This run uses the IHP SG13G2 PDK with a modified .lib file. The gates' delay, capacitance and power values were changed, so the results differ from those of the original IHP SG13G2. The other PDK files (.lef, .gds, wire RC) are unchanged.

**config.mk**
```make
export PLATFORM = ihp-sg13g2
export DESIGN_NAME = bist_next_initiator
export DESIGN_NICKNAME = d
export VERILOG_FILES = /design/src/rtl/bist_next_initiator.sv
export SDC_FILE = /design/constraint.sdc
export NUM_CORES = 1
export LEC_CHECK = 0
export BUFFER_PORTS_ARGS = -buffer_cell sg13g2_buf_4
export CAP_MARGIN = 5
export CORE_MARGIN = 20
export CORE_UTILIZATION = 48
export CTS_CLUSTER_SIZE = 8
export DETAILED_ROUTE_END_ITERATION = 7
export HOLD_SLACK_MARGIN = 0.06
export LIB_FILES = /design/modified/sg13g2_stdcell_typ_1p20V_25C.lib
export PLACE_DENSITY = 0.76
export SETUP_SLACK_MARGIN = 0.4
export SYNTH_ARGS = -nofsm -noshare
export SYNTH_HDL_FRONTEND = slang
export SYNTH_SLANG_ARGS = --single-unit
export TNS_END_PERCENT = 5
```
**constraint.sdc**
```tcl
create_clock -name bist_clk -period 4.86 [get_ports bist_clk]
set_input_delay 0.486 -clock bist_clk [delete_from_list [all_inputs] [get_ports bist_clk]]
set_output_delay 0.486 -clock bist_clk [all_outputs]
set_load 0.02 [all_outputs]
```
**src/rtl/bist_next_initiator.sv**
```systemverilog
// Controller side of the bist_next four-phase handshake: runs NUM_STEPS request/ack steps, flags done or timeout.
// bist_next follows start by one cycle; a slow responder only stretches the wait phases until TIMEOUT_CYCLES expires.
module bist_next_initiator #(
    parameter int NUM_STEPS      = 8,
    parameter int TIMEOUT_CYCLES = 1024,
    parameter int GAP_CYCLES     = 2,
    localparam int SW = (NUM_STEPS > 1) ? $clog2(NUM_STEPS) : 1
) (
    input  logic          bist_clk,
    input  logic          reset_n,
    input  logic          start,
    input  logic          abort,
    input  logic          bist_next_ack,
    output logic          bist_next,
    output logic          busy,
    output logic          done,
    output logic          timeout_err,
    output logic [SW-1:0] step_idx,
    output logic          step_pulse
);

    localparam int TW = (TIMEOUT_CYCLES > 0) ? $clog2(TIMEOUT_CYCLES + 1) : 1;
    localparam int GW = (GAP_CYCLES > 0) ? $clog2(GAP_CYCLES + 1) : 1;
    localparam logic [SW-1:0] LAST_IDX = SW'(NUM_STEPS - 1);
    localparam logic [TW-1:0] TO_LIM   = TW'(TIMEOUT_CYCLES);
    localparam logic [GW-1:0] GAP_LAST = GW'((GAP_CYCLES > 0) ? GAP_CYCLES - 1 : 0);

    typedef enum logic [2:0] {IDLE, REQ, ACK_LOW, GAP, DONE, ERR} state_t;

    state_t        state, state_nxt;
    logic [TW-1:0] wait_cnt, wait_cnt_nxt, wait_inc;
    logic [GW-1:0] gap_cnt, gap_cnt_nxt;
    logic [SW-1:0] step_idx_nxt;
    logic          done_nxt, timeout_nxt, pulse_nxt, wait_expired;

    always_comb begin
        // Saturating wait counter: a stalled responder can never wrap it back under the limit.
        wait_inc     = (wait_cnt == '1) ? wait_cnt : wait_cnt + TW'(1);
        wait_expired = (TIMEOUT_CYCLES != 0) && (wait_inc == TO_LIM);
        state_nxt    = state;
        wait_cnt_nxt = wait_cnt;
        gap_cnt_nxt  = gap_cnt;
        step_idx_nxt = step_idx;
        done_nxt     = done;
        timeout_nxt  = timeout_err;
        pulse_nxt    = 1'b0;
        case (state)
            IDLE, DONE, ERR: begin
                if (start && !abort) begin
                    state_nxt    = REQ;
                    wait_cnt_nxt = '0;
                    step_idx_nxt = '0;
                    done_nxt     = 1'b0;
                    timeout_nxt  = 1'b0;
                end
            end
            REQ: begin
                if (abort) begin
                    state_nxt = IDLE;
                end else if (bist_next_ack) begin
                    state_nxt    = ACK_LOW;
                    wait_cnt_nxt = '0;
                end else if (wait_expired) begin
                    state_nxt   = ERR;
                    timeout_nxt = 1'b1;
                end else begin
                    wait_cnt_nxt = wait_inc;
                end
            end
            ACK_LOW: begin
                if (abort) begin
                    state_nxt = IDLE;
                end else if (!bist_next_ack) begin
                    pulse_nxt = 1'b1;
                    if (step_idx == LAST_IDX) begin
                        state_nxt = DONE;
                        done_nxt  = 1'b1;
                    end else begin
                        step_idx_nxt = step_idx + SW'(1);
                        if (GAP_CYCLES > 0) begin
                            state_nxt   = GAP;
                            gap_cnt_nxt = '0;
                        end else begin
                            state_nxt    = REQ;
                            wait_cnt_nxt = '0;
                        end
                    end
                end else if (wait_expired) begin
                    state_nxt   = ERR;
                    timeout_nxt = 1'b1;
                end else begin
                    wait_cnt_nxt = wait_inc;
                end
            end
            GAP: begin
                if (abort) begin
                    state_nxt = IDLE;
                end else if (gap_cnt == GAP_LAST) begin
                    state_nxt    = REQ;
                    wait_cnt_nxt = '0;
                end else begin
                    gap_cnt_nxt = gap_cnt + GW'(1);
                end
            end
            default: state_nxt = IDLE;
        endcase
    end

    always_ff @(posedge bist_clk) begin
        if (!reset_n) begin
            state       <= IDLE;
            wait_cnt    <= '0;
            gap_cnt     <= '0;
            step_idx    <= '0;
            done        <= 1'b0;
            timeout_err <= 1'b0;
            step_pulse  <= 1'b0;
            bist_next   <= 1'b0;
            busy        <= 1'b0;
        end else begin
            state       <= state_nxt;
            wait_cnt    <= wait_cnt_nxt;
            gap_cnt     <= gap_cnt_nxt;
            step_idx    <= step_idx_nxt;
            done        <= done_nxt;
            timeout_err <= timeout_nxt;
            step_pulse  <= pulse_nxt;
            bist_next   <= (state_nxt == REQ);
            busy        <= (state_nxt == REQ) || (state_nxt == ACK_LOW) || (state_nxt == GAP);
        end
    end

endmodule

```
**ihp-sg13g2_excerpts/config.mk**
```make
# Excerpt of ihp-sg13g2/config.mk
# A value set with ?= is a default, which the design's own settings replace.
export DONT_USE_CELLS += \
sg13g2_lgcp_1 \
sg13g2_sighold \
sg13g2_slgcp_1 \
sg13g2_dfrbp_2
export MIN_ROUTING_LAYER    ?= Metal2
export MAX_ROUTING_LAYER    ?= Metal5
```
**ihp-sg13g2_excerpts/tech.lef**
```lef
# Excerpt of ihp-sg13g2/lef/sg13g2_tech.lef
LAYER Metal2
  TYPE ROUTING ;
  DIRECTION VERTICAL ;
  PITCH 0.48 ;
  WIDTH 0.20 ;
END Metal2
LAYER Metal3
  TYPE ROUTING ;
  DIRECTION HORIZONTAL ;
  PITCH 0.42 ;
  WIDTH 0.20 ;
END Metal3
LAYER Metal4
  TYPE ROUTING ;
  DIRECTION VERTICAL ;
  PITCH 0.48 ;
  WIDTH 0.20 ;
END Metal4
LAYER Metal5
  TYPE ROUTING ;
  DIRECTION HORIZONTAL ;
  PITCH 0.42 ;
  WIDTH 0.20 ;
END Metal5
# Excerpt of ihp-sg13g2/lef/sg13g2_stdcell.lef
SITE CoreSite
  CLASS CORE ;
  SIZE 0.48 BY 3.78 ;
END CoreSite
```
**ihp-sg13g2_excerpts/setRC.tcl**
```tcl
# Excerpt of ihp-sg13g2/setRC.tcl
# Resistance in kohm and capacitance in pF, per um of wire. Final timing uses extracted values instead.
set_layer_rc -layer Metal2 -resistance 2.53519E-03 -capacitance 1.69121E-04
set_layer_rc -layer Metal3 -resistance 1.54329E-03 -capacitance 1.82832E-04
set_layer_rc -layer Metal4 -resistance 6.31424E-04 -capacitance 1.66454E-04
set_layer_rc -layer Metal5 -resistance 6.84051E-04 -capacitance 8.57431E-05
set_wire_rc -signal -resistance 2.07259E-03 -capacitance 1.73072E-04
set_wire_rc -clock -resistance 2.48603E-03 -capacitance 1.44812E-04
```
**ihp-sg13g2_excerpts/modified/cells.lib**
```liberty
/* Modified .lib (not the original IHP SG13G2 values) */
/* An excerpt, not the whole library; the values are the modified ones that the flow read. It holds,
   for a selection of cell families, the type with the most total area after synthesis of run 1. It
   also covers part of the worst setup path after synthesis of run 1. Delay tables are given for
   some arcs of that path, cut to the rows and columns near its slews and loads. Where several
   tables fit an arc's edges, the slowest sets its delay; tables that set no delay on this path are
   left out. The other tables are samples, cut to their first index points. Other cells, attributes
   and tables are omitted. */
/* /design/modified/sg13g2_stdcell_typ_1p20V_25C.lib (modified) */
library (sg13g2_stdcell_typ_1p20V_25C) {
  delay_model : table_lookup;
  capacitive_load_unit (1,pf);
  leakage_power_unit : "1pW";
  time_unit : "1ns";
  voltage_unit : "1V";
  nom_voltage : 1.2;
  power_lut_template (POWER_7x7ds1) {
    variable_1 : input_transition_time;
    variable_2 : total_output_net_capacitance;
  }
  lu_table_template (TIMING_DELAY_7x7ds1) {
    variable_1 : input_net_transition;
    variable_2 : total_output_net_capacitance;
  }
  power_lut_template (passive_POWER_7x1ds1) {
    variable_1 : input_transition_time;
  }
  cell (sg13g2_a21oi_1) {
    area : 9.072;
    cell_leakage_power : 135.083;
    pin (Y) {
      direction : "output";
      function : "!((A1*A2)+B1)";
    }
    pin (A1) {
      direction : "input";
      capacitance : 0.00328517;
    }
    pin (A2) {
      direction : "input";
      capacitance : 0.00332394;
    }
    pin (B1) {
      direction : "input";
      capacitance : 0.00313734;
    }
  }
  cell (sg13g2_a221oi_1) {
    area : 14.5152;
    pin (Y) {
      direction : "output";
      function : "!((A1*A2)+(B1*B2)+C1)";
      timing () {
        related_pin : "B1";
        timing_sense : negative_unate;
        timing_type : combinational;
        when : "(A1 * !A2 * B2 * !C1)";
        cell_fall (TIMING_DELAY_7x7ds1) {
          index_1 ("0.0966, 0.174, 0.3294");
          index_2 ("0.001, 0.0234");
          values ( \
            "0.083414, 0.197496", \
            "0.105095, 0.237838", \
            "0.135293, 0.302104" \
          );
        }
      }
    }
    pin (A1) {
      direction : "input";
      capacitance : 0.00323354;
    }
    pin (A2) {
      direction : "input";
      capacitance : 0.00327269;
    }
    pin (B1) {
      direction : "input";
      capacitance : 0.00318774;
    }
    pin (B2) {
      direction : "input";
      capacitance : 0.00329244;
    }
    pin (C1) {
      direction : "input";
      capacitance : 0.00311293;
    }
  }
  cell (sg13g2_a22oi_1) {
    area : 10.8486;
    pin (Y) {
      direction : "output";
      function : "!((A1*A2)+(B1*B2))";
      timing () {
        related_pin : "B1";
        timing_sense : negative_unate;
        timing_type : combinational;
        when : "(A1 * !A2)";
        cell_fall (TIMING_DELAY_7x7ds1) {
          index_1 ("0.0186, 0.0966, 0.174");
          index_2 ("0.0234, 0.039");
          values ( \
            "0.143125, 0.212157", \
            "0.183357, 0.253194", \
            "0.217464, 0.290561" \
          );
        }
      }
    }
    pin (A1) {
      direction : "input";
      capacitance : 0.00338293;
    }
    pin (A2) {
      direction : "input";
      capacitance : 0.0033743;
    }
    pin (B1) {
      direction : "input";
      capacitance : 0.00331128;
    }
    pin (B2) {
      direction : "input";
      capacitance : 0.00328678;
    }
  }
  cell (sg13g2_and2_1) {
    area : 9.072;
    cell_leakage_power : 137.61;
    pin (X) {
      direction : "output";
      function : "(A*B)";
      timing () {
        related_pin : "A";
        timing_sense : positive_unate;
        timing_type : combinational;
        cell_rise (TIMING_DELAY_7x7ds1) {
          index_1 ("0.0186, 0.0966");
          index_2 ("0.001, 0.0234");
          values ( \
            "0.0775681, 0.158046", \
            "0.11523, 0.196847" \
          );
        }
      }
    }
    pin (A) {
      direction : "input";
      capacitance : 0.00236458;
    }
    pin (B) {
      direction : "input";
      capacitance : 0.00235859;
    }
  }
  cell (sg13g2_buf_2) {
    area : 9.072;
    pin (X) {
      direction : "output";
      function : "A";
      timing () {
        related_pin : "A";
        timing_sense : positive_unate;
        timing_type : combinational;
        cell_rise (TIMING_DELAY_7x7ds1) {
          index_1 ("0.0186, 0.0966, 0.174");
          index_2 ("0.001, 0.0468");
          values ( \
            "0.0538256, 0.121154", \
            "0.0897681, 0.158134", \
            "0.113024, 0.182812" \
          );
        }
      }
    }
    pin (A) {
      direction : "input";
      capacitance : 0.00220018;
    }
  }
  cell (sg13g2_buf_8) {
    area : 23.5872;
    cell_leakage_power : 1163.72;
    pin (X) {
      direction : "output";
      function : "A";
    }
    pin (A) {
      direction : "input";
      capacitance : 0.00719526;
    }
  }
  cell (sg13g2_dfrbpq_1) {
    area : 48.9888;
    cell_leakage_power : 495.201;
    pin (Q) {
      direction : "output";
      function : "IQ";
      timing () {
        related_pin : "CLK";
        timing_sense : non_unate;
        timing_type : rising_edge;
        cell_rise (TIMING_DELAY_7x7ds1) {
          index_1 ("0.0186, 0.0966, 0.174");
          index_2 ("0.001, 0.0234, 0.039");
          values ( \
            "0.189138, 0.268083, 0.320495", \
            "0.234598, 0.314239, 0.366792", \
            "0.265658, 0.345152, 0.397692" \
          );
        }
      }
    }
    pin (CLK) {
      direction : "input";
      capacitance : 0.00227114;
      internal_power () {
        rise_power (passive_POWER_7x1ds1) {
          index_1 ("0.0186, 0.0966");
          values ( \
            "0.0112677, 0.0108737" \
          );
        }
      }
    }
    pin (D) {
      direction : "input";
      capacitance : 0.00116409;
    }
    pin (RESET_B) {
      direction : "input";
      capacitance : 0.00417106;
    }
    ff (IQ,IQN) {
      clear : "RESET_B'";
      clocked_on : "CLK";
      next_state : "D";
    }
  }
  cell (sg13g2_inv_1) {
    area : 5.4432;
    cell_leakage_power : 52.2927;
    pin (Y) {
      direction : "output";
      function : "!(A)";
      timing () {
        related_pin : "A";
        timing_sense : negative_unate;
        timing_type : combinational;
        cell_rise (TIMING_DELAY_7x7ds1) {
          index_1 ("0.0186, 0.0966, 0.174");
          index_2 ("0.001, 0.0234, 0.039");
          values ( \
            "0.0324922, 0.134137, 0.202456", \
            "0.0629368, 0.201259, 0.2723", \
            "0.0781457, 0.254427, 0.333754" \
          );
        }
      }
    }
    pin (A) {
      direction : "input";
      capacitance : 0.00301082;
    }
  }
  cell (sg13g2_mux2_1) {
    area : 18.144;
    cell_leakage_power : 266.046;
    pin (X) {
      direction : "output";
      function : "(!S*A0)+(S*A1)";
      timing () {
        related_pin : "A0";
        timing_sense : positive_unate;
        timing_type : combinational;
        cell_rise (TIMING_DELAY_7x7ds1) {
          index_1 ("0.0186, 0.0966");
          index_2 ("0.001, 0.0234");
          values ( \
            "0.0723191, 0.136964", \
            "0.104828, 0.169777" \
          );
        }
      }
    }
    pin (A0) {
      direction : "input";
      capacitance : 0.00286397;
    }
    pin (A1) {
      direction : "input";
      capacitance : 0.00297115;
    }
    pin (S) {
      direction : "input";
      capacitance : 0.00520182;
    }
  }
  cell (sg13g2_nand2_1) {
    area : 7.2576;
    cell_leakage_power : 88.5577;
    pin (Y) {
      direction : "output";
      function : "!(A*B)";
      timing () {
        related_pin : "A";
        timing_sense : negative_unate;
        timing_type : combinational;
        cell_rise (TIMING_DELAY_7x7ds1) {
          index_1 ("0.0186, 0.0966");
          index_2 ("0.001, 0.0234");
          values ( \
            "0.0268072, 0.102495", \
            "0.0515726, 0.152825" \
          );
        }
      }
    }
    pin (A) {
      direction : "input";
      capacitance : 0.00305909;
    }
    pin (B) {
      direction : "input";
      capacitance : 0.00315681;
    }
  }
  cell (sg13g2_nor2_1) {
    area : 7.2576;
    cell_leakage_power : 94.5328;
    pin (Y) {
      direction : "output";
      function : "!(A+B)";
      internal_power () {
        related_pin : "B";
        rise_power (POWER_7x7ds1) {
          index_1 ("0.0186, 0.0966");
          index_2 ("0.001, 0.0234, 0.039");
          values ( \
            "0.00281261, 0.00333868, 0.00334184", \
            "0.00270757, 0.00301975, 0.00306447" \
          );
        }
      }
    }
    pin (A) {
      direction : "input";
      capacitance : 0.00316231;
    }
    pin (B) {
      direction : "input";
      capacitance : 0.00303582;
    }
  }
  cell (sg13g2_nor2b_1) {
    area : 9.072;
    pin (Y) {
      direction : "output";
      function : "!(A+!B_N)";
      timing () {
        related_pin : "B_N";
        timing_sense : positive_unate;
        timing_type : combinational;
        cell_rise (TIMING_DELAY_7x7ds1) {
          index_1 ("0.0186, 0.0966");
          index_2 ("0.001, 0.0234, 0.039");
          values ( \
            "0.121495, 0.343406, 0.49516", \
            "0.178175, 0.400505, 0.552725" \
          );
        }
      }
    }
    pin (A) {
      direction : "input";
      capacitance : 0.00304042;
    }
    pin (B_N) {
      direction : "input";
      capacitance : 0.00235657;
    }
  }
  cell (sg13g2_nor3_2) {
    area : 16.3296;
    pin (Y) {
      direction : "output";
      function : "!(A+B+C)";
      timing () {
        related_pin : "C";
        timing_sense : negative_unate;
        timing_type : combinational;
        cell_rise (TIMING_DELAY_7x7ds1) {
          index_1 ("0.174, 0.3294, 0.6408");
          index_2 ("0.001, 0.0468");
          values ( \
            "0.141607, 0.529727", \
            "0.174726, 0.630046", \
            "0.222587, 0.794145" \
          );
        }
      }
    }
    pin (A) {
      direction : "input";
      capacitance : 0.00599008;
    }
    pin (B) {
      direction : "input";
      capacitance : 0.00598187;
    }
    pin (C) {
      direction : "input";
      capacitance : 0.00579472;
    }
  }
  cell (sg13g2_nor4_2) {
    area : 21.7728;
    pin (Y) {
      direction : "output";
      function : "!(A+B+C+D)";
      timing () {
        related_pin : "C";
        timing_sense : negative_unate;
        timing_type : combinational;
        cell_rise (TIMING_DELAY_7x7ds1) {
          index_1 ("0.0186, 0.0966, 0.174");
          index_2 ("0.001, 0.0468, 0.078");
          values ( \
            "0.154617, 0.619395, 0.931102", \
            "0.194629, 0.663543, 0.976193", \
            "0.221525, 0.70459, 1.01764" \
          );
        }
      }
    }
    pin (A) {
      direction : "input";
      capacitance : 0.00598924;
    }
    pin (B) {
      direction : "input";
      capacitance : 0.00594585;
    }
    pin (C) {
      direction : "input";
      capacitance : 0.00589894;
    }
    pin (D) {
      direction : "input";
      capacitance : 0.00575533;
    }
  }
  cell (sg13g2_o21ai_1) {
    area : 9.072;
    cell_leakage_power : 154.501;
    pin (Y) {
      direction : "output";
      function : "!((A1+A2)*B1)";
      timing () {
        related_pin : "A1";
        timing_sense : negative_unate;
        timing_type : combinational;
        cell_rise (TIMING_DELAY_7x7ds1) {
          index_1 ("0.0186, 0.0966");
          index_2 ("0.001, 0.0234, 0.039");
          values ( \
            "0.0755309, 0.252699, 0.374012", \
            "0.107744, 0.289316, 0.410949" \
          );
        }
      }
      internal_power () {
        related_pin : "B1";
        rise_power (POWER_7x7ds1) {
          index_1 ("0.0186, 0.0966, 0.174");
          index_2 ("0.001, 0.0234");
          values ( \
            "0.00186423, 0.00242956", \
            "0.00169541, 0.00216974", \
            "0.00185863, 0.00201051" \
          );
        }
      }
    }
    pin (A1) {
      direction : "input";
      capacitance : 0.0034727;
    }
    pin (A2) {
      direction : "input";
      capacitance : 0.00344082;
    }
    pin (B1) {
      direction : "input";
      capacitance : 0.00330592;
    }
  }
  cell (sg13g2_or2_1) {
    area : 9.072;
    cell_leakage_power : 139.023;
    pin (X) {
      direction : "output";
      function : "(A+B)";
      timing () {
        related_pin : "A";
        timing_sense : positive_unate;
        timing_type : combinational;
        cell_rise (TIMING_DELAY_7x7ds1) {
          index_1 ("0.0186, 0.0966");
          index_2 ("0.001, 0.0234");
          values ( \
            "0.0552394, 0.119894", \
            "0.0916598, 0.156827" \
          );
        }
      }
    }
    pin (A) {
      direction : "input";
      capacitance : 0.00259219;
    }
    pin (B) {
      direction : "input";
      capacitance : 0.00241198;
    }
  }
  cell (sg13g2_tiehi) {
    area : 7.2576;
    cell_leakage_power : 78.3892;
    pin (L_HI) {
      direction : "output";
      function : "1";
    }
  }
}
```
Results with the modified .lib:
# Use of the excerpt's cells after synthesis of run 1
[synth_cell_usage]
columns = ["cell", "n", "total_area_um2"]
rows = [
  ["dfrbpq_1", 24, 1175.7],
  ["o21ai_1", 27, 244.9],
  ["nor2_1", 20, 145.2],
  ["a21oi_1", 15, 136.1],
  ["nand2_1", 14, 101.6],
  ["inv_1", 18, 98.0],
  ["a221oi_1", 5, 72.6],
  ["buf_8", 3, 70.8],
  ["and2_1", 7, 63.5],
  ["a22oi_1", 5, 54.2],
  ["nor2b_1", 4, 36.3],
  ["nor3_2", 2, 32.7],
  ["nor4_2", 1, 21.8],
  ["mux2_1", 1, 18.1],
  ["buf_2", 1, 9.1],
  ["or2_1", 1, 9.1],
  ["tiehi", 1, 7.3],
  ["other types (15)", 50, 537.1],
  ["total", 199, 2833.9],
]

# Worst setup path after synthesis of run 1, arc by arc
# OpenSTA, ideal clock, no wires.
[synth_path_start]
path_kind = "input-to-reg"
port_arrival_ns = 0.4860
[synth_arcs]
columns = ["cell", "arc", "edges", "in_slew_ns", "output_load_pF", "cell_delay_ns"]
rows = [
  ["buf_2", "A -> X", "rise -> rise", 0.0000, 0.0241, 0.0791],
  ["nor2b_1", "B_N -> Y", "rise -> rise", 0.0570, 0.0067, 0.2064],
  ["a22oi_1", "B1 -> Y", "rise -> fall", 0.1424, 0.0274, 0.2220],
  ["nor3_2", "C -> Y", "fall -> rise", 0.2084, 0.0097, 0.2253],
  ["a221oi_1", "B1 -> Y", "rise -> fall", 0.2070, 0.0122, 0.1815],
  ["nor4_2", "C -> Y", "fall -> rise", 0.1481, 0.0012, 0.2142],
]
[synth_path_end]
arrival_ns = 1.6145
t_required_ns = 4.6706
slack_ns = 3.0561

Results with the modified .lib:
==> flow_summary.json, run 1 <==
{
  "outcome": "finished, final reports clean",
  "fin_crit_sh_pct": 38.6,
  "min_path_type": "flop to flop",
  "path_class": "flop to flop",
  "grt_max_degree": 9,
  "start_kind": "flop",
  "vdd_drop_max_v": 0.000823,
  "cpMaxStageDelayCell": "dfrbpq_1",
  "cts_root_buffer": "buf_4",
  "crit_required_ns": 4.85,
  "rr_endpoint": "bist_next$_SDFF_PN0_",
  "switching_share_pct": 13.6,
  "area_growth_pct": 10.9,
  "critPathArrivalTime_ns": 1.87,
  "diodes": 0,
  "post-route-util_pct": 57.4,
  "finalClockSkew_ns": 0.00387,
  "setup_viol": 0,
  "clkSlewWorstSetupHoldPaths_ns": 0.04,
  "post-route-drc-count": 0,
  "clockBufferDepth": 2,
  "setup_slack_ns": 2.98,
  "endpoint_kind": "flop",
  "portBuffers": 12,
  "tightest_slew_ns": 0.492,
  "grt.overflow.total": 0,
  "syn_inst": 199,
  "cts-hold-fix-buffers": 0,
  "clockPowerShare_pct": 20.7,
  "clk_latency_ns": 0.18,
  "critical_path.cell_chain": "nor2b_2 > a22oi_1 > nor3_2 > a221oi_1 > nor4_2",
  "htreeDepth": 2,
  "fp-row-count": 19,
  "grt_setup_unrepaired": "no",
  "grt_pass1_vias": 1472,
  "fin_nets": 245,
  "power_switching_uw": 51.3,
  "routed_wl_um": 4750,
  "p_seq_share_pct": 72.7,
  "ys_seq_area_share_pct": 41.5,
  "r2r_slack_ns": 2.98,
  "core_um2": 5480,
  "finalHoldViolCount": 0,
  "hold_path_startpoint": "done$_SDFFE_PN0P_",
  "layout-drive-gt1-share_pct": 10.1,
  "yosys_warnings": 1,
  "path_buf_inv": 0,
  "finalMaxSlewViolations": 0,
  "dp.cells": 233,
  "dieArea_um2": 13700,
  "postRouteAntennaNets": 0,
  "synthesis.area_um2": 2830,
  "initial_core_util_pct": 51.7,
  "maxCapViolations": 0,
  "wire_per_inst_um": 19.9,
  "dieHeight_um": 117,
  "clock_sinks": 24,
  "startpoint": "state[0]$_SDFF_PN0_",
  "combPwrFrac_pct": 6.5,
  "routed_via_density": 5.94,
  "dr.first_iter.drc_count": 39,
  "avgSynthCellArea_um2": 14.2,
  "hold_depth": 2,
  "pre_cts_slack_ns": 2.89,
  "ff2ff_path_depth": 5,
  "synth_cell_types": 32,
  "dpl.hpwl_um": 3760,
  "power_density_nw_per_um2": 120,
  "die_width_um": 117,
  "critPathMaxStageDelay_ns": 0.33,
  "grt_usage_pct": 5.04,
  "leakage_nw": 205,
  "drtPass1Iterations": 4,
  "tritoncts": "done",
  "num_vias": 1414,
  "cp_top_family": "simple AND/OR/NAND/NOR gates",
  "seq_area_um2": 1180,
  "cts_buffers": 5,
  "grt_pass1_wl_um": 8060,
  "cts_setup_buffers": 0,
  "antenna_found_initial": 0,
  "r2r-start": "state[0]$_SDFF_PN0_",
  "period_needed_ns": 1.88,
  "cell_internal_pwr_uw": 326,
  "drv_fanout": 0,
  "crit_path_max_fanout": 8,
  "max_freq_mhz": 533,
  "ys_ff_latch": 24,
  "instances_no_fill": 238,
  "multi_input_area_um2": 1380,
  "place_congestion": 0.475,
  "n_fill_cell": 315,
  "ios": 13,
  "holdPathEnd": "done$_SDFFE_PN0P_",
  "maxSlewHeadroom_pct": 80.4,
  "tap_cells": 0,
  "fin_tns_setup_ns": 0,
  "postCtsResizedCells": 0
}
tightest hold or removal path, cell delays in order, from the launching register on:
cell	delay (ns)
dfrbpq_1	0.22
a21oi_1	0.05
nor2_1	0.06
metal layers:
metal | wire [µm] | global-route usage, %
Metal5 | 0 | 0
Metal4 | 137 | 0
Metal3 | 2160 | 8.36
Metal2 | 2450 | 12.3
state kept, by name (all words and copies together) (netlist names):
name	cells
timeout_err	1
gap_cnt	2
state	3
step_pulse	1
done	1
step_idx	3
wait_cnt	11
busy	1
bist_next	1
final cells by class:
class / instances / area share (%)
multi-input combinational: 145 / 43.8
sequential: 24 / 37.4
timing repair buffer: 21 / 7.62
tie: 24 / 5.54
inverter: 19 / 3.35
clock buffer: 5 / 2.31
cells in the mapped netlist, drive strengths merged:
library cell	n	area share, %
a21o	2	0.90
buf	10	6.0
nor2	21	5.5
nor3	13	4.7
o21ai	27	8.6
nand3	5	1.6
nand4	7	2.7
a22oi	5	1.9
and2	7	2.2
a21oi	15	4.8
and4	1	0.51
mux2	1	0.64
dfrbpq	24	41
nand2	14	3.6
tiehi	1	0.26
nand2b	8	2.6
nor4	4	1.9
a221oi	5	2.6
or2	1	0.32
inv	19	3.7
nor2b	6	2.2
and3	2	0.90
nand3b	1	0.45
power groups by stage:
| stage | Clock (mW) | Sequential, mW | Combinational, mW |
|---|---|---|---|
| after CTS | 0.0821 | 0.275 | 0.0242 |
| after global placement | 0 | 0.278 | 0.0240 |
| final | 0.0784 | 0.275 | 0.0246 |
| after global routing | 0.0898 | 0.274 | 0.0273 |
| after detailed placement | 0 | 0.278 | 0.0241 |
| after floorplan | 0 | 0.278 | 0.0190 |
stage by stage:
step	area [µm²]	total power, mW	hold slack [ns]
after floorplan	3000	0.297	0.349
after global placement	3070	0.302	0.352
after detailed placement	3070	0.302	0.365
after CTS	3140	0.381	0.381
after global routing	3140	0.392	0.410
final	3140	0.378	0.373
cells by family after synthesis:
family,synth area share [%]
simple gates,29.1
compound gates,18.8
buf+inv,9.67
flops,41.5
mux,0.640
other cells,0.256
worst max path at each step:
stage                                       to  slack, ns  cells after the start
after global routing      bist_next$_SDFF_PN0_       2.82                      5
after global placement    bist_next$_SDFF_PN0_       2.94                      6
after floorplan           bist_next$_SDFF_PN0_       3.06                      6
after detailed placement  bist_next$_SDFF_PN0_       2.89                      6
after CTS                 bist_next$_SDFF_PN0_       3.01                      5
final                     bist_next$_SDFF_PN0_       2.98                      5
layout by cell type (no fill, tap or decap), drive strengths merged:
cell and n:
a21o 2, a21oi 15, a221oi 5, a22oi 5, and2 7, and3 2, and4 1, buf 26
dfrbpq 24, inv 19, mux2 1, nand2 14, nand2b 8, nand3 5, nand3b 1, nand4 7
nor2 21, nor2b 6, nor3 13, nor4 4, o21ai 27, or2 1, tiehi 24
Note: power is estimated with default switching activity, not from simulation.
==> run 2, diff against run 1 <==
--- a/config.mk
+++ b/config.mk
@@ -5,6 +5,7 @@
 export SDC_FILE = /design/constraint.sdc
 export NUM_CORES = 1
 export LEC_CHECK = 0
+export ABC_AREA = 1
 export BUFFER_PORTS_ARGS = -buffer_cell sg13g2_buf_4
 export CAP_MARGIN = 5
 export CORE_MARGIN = 20
@@ -13,7 +14,7 @@
 export DETAILED_ROUTE_END_ITERATION = 7
 export HOLD_SLACK_MARGIN = 0.06
 export LIB_FILES = /design/modified/sg13g2_stdcell_typ_1p20V_25C.lib
-export PLACE_DENSITY = 0.76
+export PLACE_DENSITY = 0.8
 export SETUP_SLACK_MARGIN = 0.4
 export SYNTH_ARGS = -nofsm -noshare
 export SYNTH_HDL_FRONTEND = slang
==> constraint.sdc (replaced) <==
create_clock -name bist_clk -period 1.7 [get_ports bist_clk]
set_input_delay 0.17 -clock bist_clk [delete_from_list [all_inputs] [get_ports bist_clk]]
set_output_delay 0.17 -clock bist_clk [all_outputs]
set_load 0.02 [all_outputs]
Results with the modified .lib:
==> run 2 against run 1 <==
Against the previous run: die area shrank 7.9%; critical path type unchanged; synthesized cell count fell by 8.0%; power grew to 3.0 times the previous value; clock skew rose by 0.0031 ns; non-clock buffer count grew 26; largest cell class unchanged; critical path depth grew 8.
==> flow_summary.json, run 2 <==
{
  "yosys_warnings": 1,
  "avgSynthCellArea_um2": 13.6,
  "critPathMaxStageDelay_ns": 0.24,
  "rr_endpoint": "wait_cnt[4]$_SDFFE_PN0P_",
  "clock_sinks": 24,
  "cts_root_buffer": "buf_4",
  "clkSlewWorstSetupHoldPaths_ns": 0.04,
  "dpl_cell_area_um2": 2920,
  "ys_ff_latch": 24,
  "leakage_nw": 152,
  "place_congestion": 0.475,
  "antenna_found_initial": 0,
  "top_regs": "wait_cnt (11), state (3), step_idx (3)",
  "startpoint": "wait_cnt[2]$_SDFFE_PN0P_",
  "core_um2": 4870,
  "ff2ff_path_depth": 13,
  "portBuffers": 12,
  "dr.first_iter.drc_count": 109,
  "multi_input_area_um2": 1190,
  "yosysMostFrequentCell": "nand2_1",
  "clockBufferDepth": 2,
  "synthesis.area_um2": 2500,
  "crit_path_max_fanout": 3,
  "start_kind": "flop",
  "fin_nets": 263,
  "endpoint_kind": "flop",
  "endpoint": "wait_cnt[4]$_SDFFE_PN0P_",
  "clk_latency_ns": 0.18,
  "routed_via_density": 5.27,
  "critPathArrivalTime_ns": 1.61,
  "synth_top_area_cell": "dfrbpq_1",
  "grt_setup_unrepaired": "yes",
  "synthTopCellsByCount": "nand2_1, inv_1, a21oi_1, dfrbpq_1, o21ai_1",
  "layout-drive-gt1-share_pct": 29.3,
  "path_class": "flop to flop",
  "vdd_drop_max_v": 0.00382,
  "syn_inst": 183,
  "dpl.hpwl_um": 3210,
  "power_density_nw_per_um2": 346,
  "min_path_type": "input port to flop",
  "final_cell_mix": "buf_1, tiehi, nand2_1",
  "n_fill_cell": 243,
  "r2r-start": "wait_cnt[2]$_SDFFE_PN0P_",
  "diodes": 0,
  "die_width_um": 112,
  "htreeDepth": 2,
  "period_needed_ns": 1.59,
  "grt_pass1_wl_um": 7520,
  "report.power.total_mw": 1.15,
  "setup_viol": 0,
  "grt.overflow.total": 0,
  "pre_cts_slack_ns": -0.000790,
  "outcome": "finished, final reports clean",
  "final_common_cell": "buf_1",
  "synth_cell_types": 27,
  "drtPass1Iterations": 4,
  "cts_buffers": 5,
  "post-route-drc-count": 0,
  "fin_tns_setup_ns": 0,
  "cpMostUsedCell": "buf_1",
  "cpMaxStageDelayCell": "dfrbpq_2",
  "grt_usage_pct": 5.36,
  "seq_area_um2": 1180,
  "wire_per_inst_um": 17.3,
  "fp-row-count": 18,
  "largest_reg_flops": 11,
  "initial_core_util_pct": 51.3,
  "setup_slack_ns": 0.113,
  "routed_wl_um": 4480,
  "tightest_slew_ns": 0.246,
  "dieArea_um2": 12600,
  "grt_pass1_vias": 1320,
  "ios": 13,
  "postRouteAntennaNets": 0,
  "yosysTopAreaCellShare_pct": 47.1,
  "top_register": "wait_cnt",
  "maxSlewHeadroom_pct": 90.2,
  "ys_top_cells_by_area": "dfrbpq_1, nand2_1, a21oi_1, o21ai_1, inv_1",
  "tritoncts": "done",
  "finalMaxSlewViolations": 0,
  "dieHeight_um": 112,
  "drv_fanout": 0,
  "num_vias": 1365,
  "synth-main-ff-cell": "dfrbpq_1",
  "grt_max_degree": 9,
  "finalClockSkew_ns": 0.00696,
  "crit_required_ns": 1.72,
  "r2r_slack_ns": 0.11,
  "finalHoldViolCount": 0,
  "fin_crit_sh_pct": 93.4,
  "max_freq_mhz": 630,
  "area_growth_pct": 32.7,
  "critical_path.cell_chain": "nand3_1 > buf_1 > buf_1 > buf_1 > buf_1 > buf_1 > buf_1 > buf_1 > nor2b_2 > xnor2_1 > inv_1 > o21ai_1 > a21oi_1",
  "maxCapViolations": 0,
  "ys_seq_area_share_pct": 47.1,
  "fin_area_um2": 3310,
  "tap_cells": 0
}
==> run 2: cell types whose count changed in the layout (fill, tap and decap cells not counted), moves of 9 or more <==
cell | previous run | this run
buf_1 | 9 | 31
inv_2 | 1 | 10
nand2_1 | 14 | 23
nand2_2 | 0 | 17
nor2_1 | 20 | 9
nor3_1 | 11 | 1
o21ai_1 | 27 | 17
==> run 2: layout make-up <==
class                   count  area share [%]
multi-input cells         124            36.0
flip-flops and latches     24            35.7
repair buffers             47            13.7
inverters                  32            6.52
tie cells                  24            5.26
clock buffers               8            2.85
==> run 2: routing by layer <==
metal	wire length, µm	vias up	share of wire [%]	GRT usage (%)
Metal1	-	731	-	-
Metal3	1810	56	41	7.65
Metal2	2420	578	54	14.8
Metal5	0	-	0	0
Metal4	240	0	5.4	0
==> run 2: per-stage QoR <==
| step | util, % | hold WS (ns) | std cells |
|---|---|---|---|
| 2_1_floorplan | - | 0.254 | 206 |
| 3_3_place_gp | 60.0 | 0.343 | 229 |
| 3_5_place_dp | 60.0 | 0.354 | 229 |
| 4_1_cts | 66.2 | 0.188 | 257 |
| 5_1_grt | 68.1 | 0.202 | 259 |
| 6_report | 68.1 | 0.193 | 259 |
==> run 2: cells by family after synthesis <==
kind of cell              synth area share [%]
xor gates and xnor gates                  1.74
buffers and inverters                     8.29
other                                    0.291
and+or+nand+nor                           25.6
AOI/OAI and AO/OA                         17.0
DFF                                       47.1
==> run 2: what timing repair did <==
item,CTS,global route
hold buffers,0,0
resized for setup,20,24
setup buffers,20,2
endpoints found under the setup margin,23,23
pin swaps,9,19
==> run 2: worst min-delay path by stage <==
stage	from	endpoint	slack (ns)	depth (start not counted)
after floorplan	bist_next_ack	step_pulse$_SDFF_PP0_	0.25	1
after global placement	gap_cnt[1]$_SDFFE_PN0P_	gap_cnt[1]$_SDFFE_PN0P_	0.34	2
after detailed placement	gap_cnt[1]$_SDFFE_PN0P_	gap_cnt[1]$_SDFFE_PN0P_	0.35	2
after CTS	bist_next_ack	step_pulse$_SDFF_PP0_	0.19	2
after global routing	reset_n	step_idx[1]$_SDFFE_PN0P_	0.20	3
final	reset_n	step_idx[1]$_SDFFE_PN0P_	0.19	3
==> run 2: power breakdown <==
| part | switching [mW] | internal [mW] |
|---|---|---|
| combinational | 0.0617 | 0.0400 |
| clock | 0.105 | 0.147 |
| sequential | 0.00321 | 0.789 |
==> run 2: critical path, delay by kind of cell (launching register included) <==
kind                   cells  cell delay [ns]
AND/OR/NAND/NOR            2             0.28
AO/OA/AOI/OAI              2             0.20
flip-flops                 1             0.24
buffers and inverters      8             0.55
XOR/XNOR                   1             0.17
==> run 3, diff against run 2 <==
--- a/config.mk
+++ b/config.mk
@@ -8,13 +8,15 @@
 export ABC_AREA = 1
 export BUFFER_PORTS_ARGS = -buffer_cell sg13g2_buf_4
 export CAP_MARGIN = 5
+export CELL_PAD_IN_SITES_DETAIL_PLACEMENT = 1
+export CELL_PAD_IN_SITES_GLOBAL_PLACEMENT = 2
 export CORE_MARGIN = 20
-export CORE_UTILIZATION = 48
+export CORE_UTILIZATION = 34
 export CTS_CLUSTER_SIZE = 8
 export DETAILED_ROUTE_END_ITERATION = 7
 export HOLD_SLACK_MARGIN = 0.06
 export LIB_FILES = /design/modified/sg13g2_stdcell_typ_1p20V_25C.lib
-export PLACE_DENSITY = 0.8
+export PLACE_DENSITY = 0.86
 export SETUP_SLACK_MARGIN = 0.4
 export SYNTH_ARGS = -nofsm -noshare
 export SYNTH_HDL_FRONTEND = slang
Results with the modified .lib:
==> run 3 against run 2 <==
Against the previous run: the run now ends with setup timing unresolved; sequential power about the same; cell count up 0.77%; global-route usage down 0.51 points; fmax shrank 12%; utilization fell by 20 points; clock skew down 0.00085 ns.
==> flow_summary.json, run 3 (synthesized netlist as in run 2, its figures left out) <==
{
  "outcome": "finished, violations left",
  "violations": "setup timing",
  "grt_setup_unrepaired": "yes",
  "power_switching_uw": 182,
  "vdd_drop_max_v": 0.00237,
  "drtPass1Iterations": 4,
  "hold_depth": 2,
  "clk_latency_ns": 0.18,
  "grt_max_degree": 9,
  "endpoint_kind": "flop",
  "multi_input_area_um2": 1160,
  "final_cell_mix": "buf_1, nand2_1, tiehi",
  "tightest_slew_ns": 0.258,
  "n_fill_cell": 515,
  "hold_ws_ns": 0.180,
  "cpMostUsedCell": "buf_1",
  "finalMaxSlewViolations": 0,
  "max_freq_mhz": 556,
  "critPathArrivalTime_ns": 1.84,
  "post-route-drc-count": 0,
  "dieHeight_um": 126,
  "die_width_um": 126,
  "largest_reg_flops": 11,
  "maxSlewHeadroom_pct": 89.7,
  "grt_usage_pct": 4.85,
  "grt_pass1_vias": 1447,
  "place_congestion": 0.474,
  "dpl.hpwl_um": 3700,
  "combPwrFrac_pct": 8.1,
  "clock_sinks": 24,
  "tritoncts": "done",
  "maxCapViolations": 0,
  "portBuffers": 12,
  "postRouteAntennaNets": 0,
  "crit_required_ns": 1.74,
  "area_growth_pct": 31.8,
  "dpl_cell_area_um2": 2910,
  "cts_buffers": 5,
  "clkSlewWorstSetupHoldPaths_ns": 0.05,
  "initial_core_util_pct": 36.8,
  "p_seq_share_pct": 68.7,
  "fin_crit_sh_pct": 106,
  "layout-drive-gt1-share_pct": 25.3,
  "routed_via_density": 5.25,
  "ios": 13,
  "pre_cts_slack_ns": -0.0270,
  "cts_root_buffer": "buf_4",
  "grt.overflow.total": 0,
  "r2r_slack_ns": -0.1,
  "clockBufferDepth": 2,
  "dr.first_iter.drc_count": 40,
  "r2r-start": "wait_cnt[0]$_SDFFE_PN0P_",
  "tap_cells": 0,
  "setup_slack_ns": -0.0995,
  "final_common_cell": "buf_1",
  "top_register": "wait_cnt",
  "power_density_nw_per_um2": 350,
  "critPathMaxStageDelay_ns": 0.23,
  "grt_pass1_wl_um": 8650,
  "start_kind": "flop",
  "cpMaxStageDelayCell": "dfrbpq_1",
  "ff2ff_path_depth": 14,
  "min_path_type": "input port to flop",
  "top_regs": "wait_cnt (11), state (3), step_idx (3)",
  "leakage_nw": 268,
  "num_vias": 1370,
  "period_needed_ns": 1.80,
  "core_um2": 6780,
  "clockPowerShare_pct": 23.2,
  "fin_area_um2": 3290,
  "dieArea_um2": 15800,
  "finalHoldViolCount": 0,
  "cell_internal_pwr_uw": 969,
  "fp-row-count": 21,
  "rr_endpoint": "wait_cnt[6]$_SDFFE_PN0P_",
  "finalClockSkew_ns": 0.00611,
  "hold_path_startpoint": "bist_next_ack",
  "setup_viol": 5,
  "crit_path_max_fanout": 2,
  "wire_per_inst_um": 20.9,
  "antenna_found_initial": 0,
  "htreeDepth": 2,
  "path_class": "flop to flop",
  "drv_fanout": 0,
  "switching_share_pct": 15.8,
  "holdPathEnd": "step_pulse$_SDFF_PP0_",
  "fin_nets": 265,
  "routed_wl_um": 5460,
  "seq_area_um2": 1180,
  "critical_path.cell_chain": "nand3_1 > inv_2 > nand4_1 > buf_1 > buf_2 > buf_1 > buf_1 > buf_1 > buf_1 > buf_2 > xor2_1 > inv_1 > o21ai_1 > a21oi_1",
  "diodes": 0
}
run 3: changes by cell type in the layout (fill, tap and decap cells not counted), moves of 2 or more:
cell,change
nand2_1,+4
nand2_2,-4
inv_1,+2
nor2_1,+2
nor2_2,-2
run 3: worst max path at each step:
stage,endpoint,slack [ns],start,cells after the start
6_report,wait_cnt[6]$_SDFFE_PN0P_,-0.1,wait_cnt[0]$_SDFFE_PN0P_,14
5_1_grt,wait_cnt[6]$_SDFFE_PN0P_,-0.19,wait_cnt[2]$_SDFFE_PN0P_,14
4_1_cts,wait_cnt[6]$_SDFFE_PN0P_,0.10,wait_cnt[1]$_SDFFE_PN0P_,14
3_5_place_dp,wait_cnt[5]$_SDFFE_PN0P_,-0.03,state[0]$_SDFF_PN0_,10
3_3_place_gp,wait_cnt[0]$_SDFFE_PN0P_,-0.007,state[0]$_SDFF_PN0_,10
2_1_floorplan,busy$_SDFF_PN0_,-0.03,state[0]$_SDFF_PN0_,11
run 3: timing repair:
item | CTS | global route
setup endpoints to repair | 23 | 24
resized for setup | 13 | 18
pin swaps | 6 | 7
setup buffers | 20 | 5
hold buffers | 0 | 0
run 3: power groups by stage:
stage | Clock, mW | Sequential (mW) | Combinational [mW]
3_5_place_dp | 0 | 0.801 | 0.0838
2_1_floorplan | 0 | 0.804 | 0.0516
5_1_grt | 0.297 | 0.791 | 0.104
3_3_place_gp | 0 | 0.801 | 0.0830
6_report | 0.267 | 0.791 | 0.0936
4_1_cts | 0.279 | 0.791 | 0.0886
run 3: per-stage QoR:
| stage | utilization (%) | cells | total power, mW | TNS [ns] |
|---|---|---|---|---|
| floorplan | - | 206 | 0.855 | -0.0507 |
| CTS | 47.1 | 256 | 1.16 | 0 |
| finish | 48.5 | 261 | 1.15 | -0.263 |
| global route | 48.5 | 261 | 1.19 | -1.23 |
| detailed placement | 42.9 | 228 | 0.885 | -0.0588 |
| global placement | 42.9 | 228 | 0.884 | -0.0126 |
run 3: area by class of cell:
type / instances / area share [%]
Clock buffer: 8 / 2.87
Inverter: 32 / 6.34
Multi-Input combinational cell: 124 / 35.1
Sequential cell: 24 / 35.9
Tie cell: 24 / 5.29
Timing Repair Buffer: 49 / 14.5
run 3: per-layer routing:
layer / routed length (µm) / up-vias / track usage [%]
Metal4: 154 / 0 / 0.119
Metal3: 2140 / 26 / 7.21
Metal5: 0 / - / 0
Metal2: 3160 / 610 / 12.8
Metal1: - / 734 / -
run 3: worst max-delay path, delay by kind of cell, from the launching register on:
kind,cells,cell delay [ns]
buf+inv,9,0.72
simple gates,2,0.40
flops,1,0.23
compound gates,2,0.20
xor+xnor,1,0.10
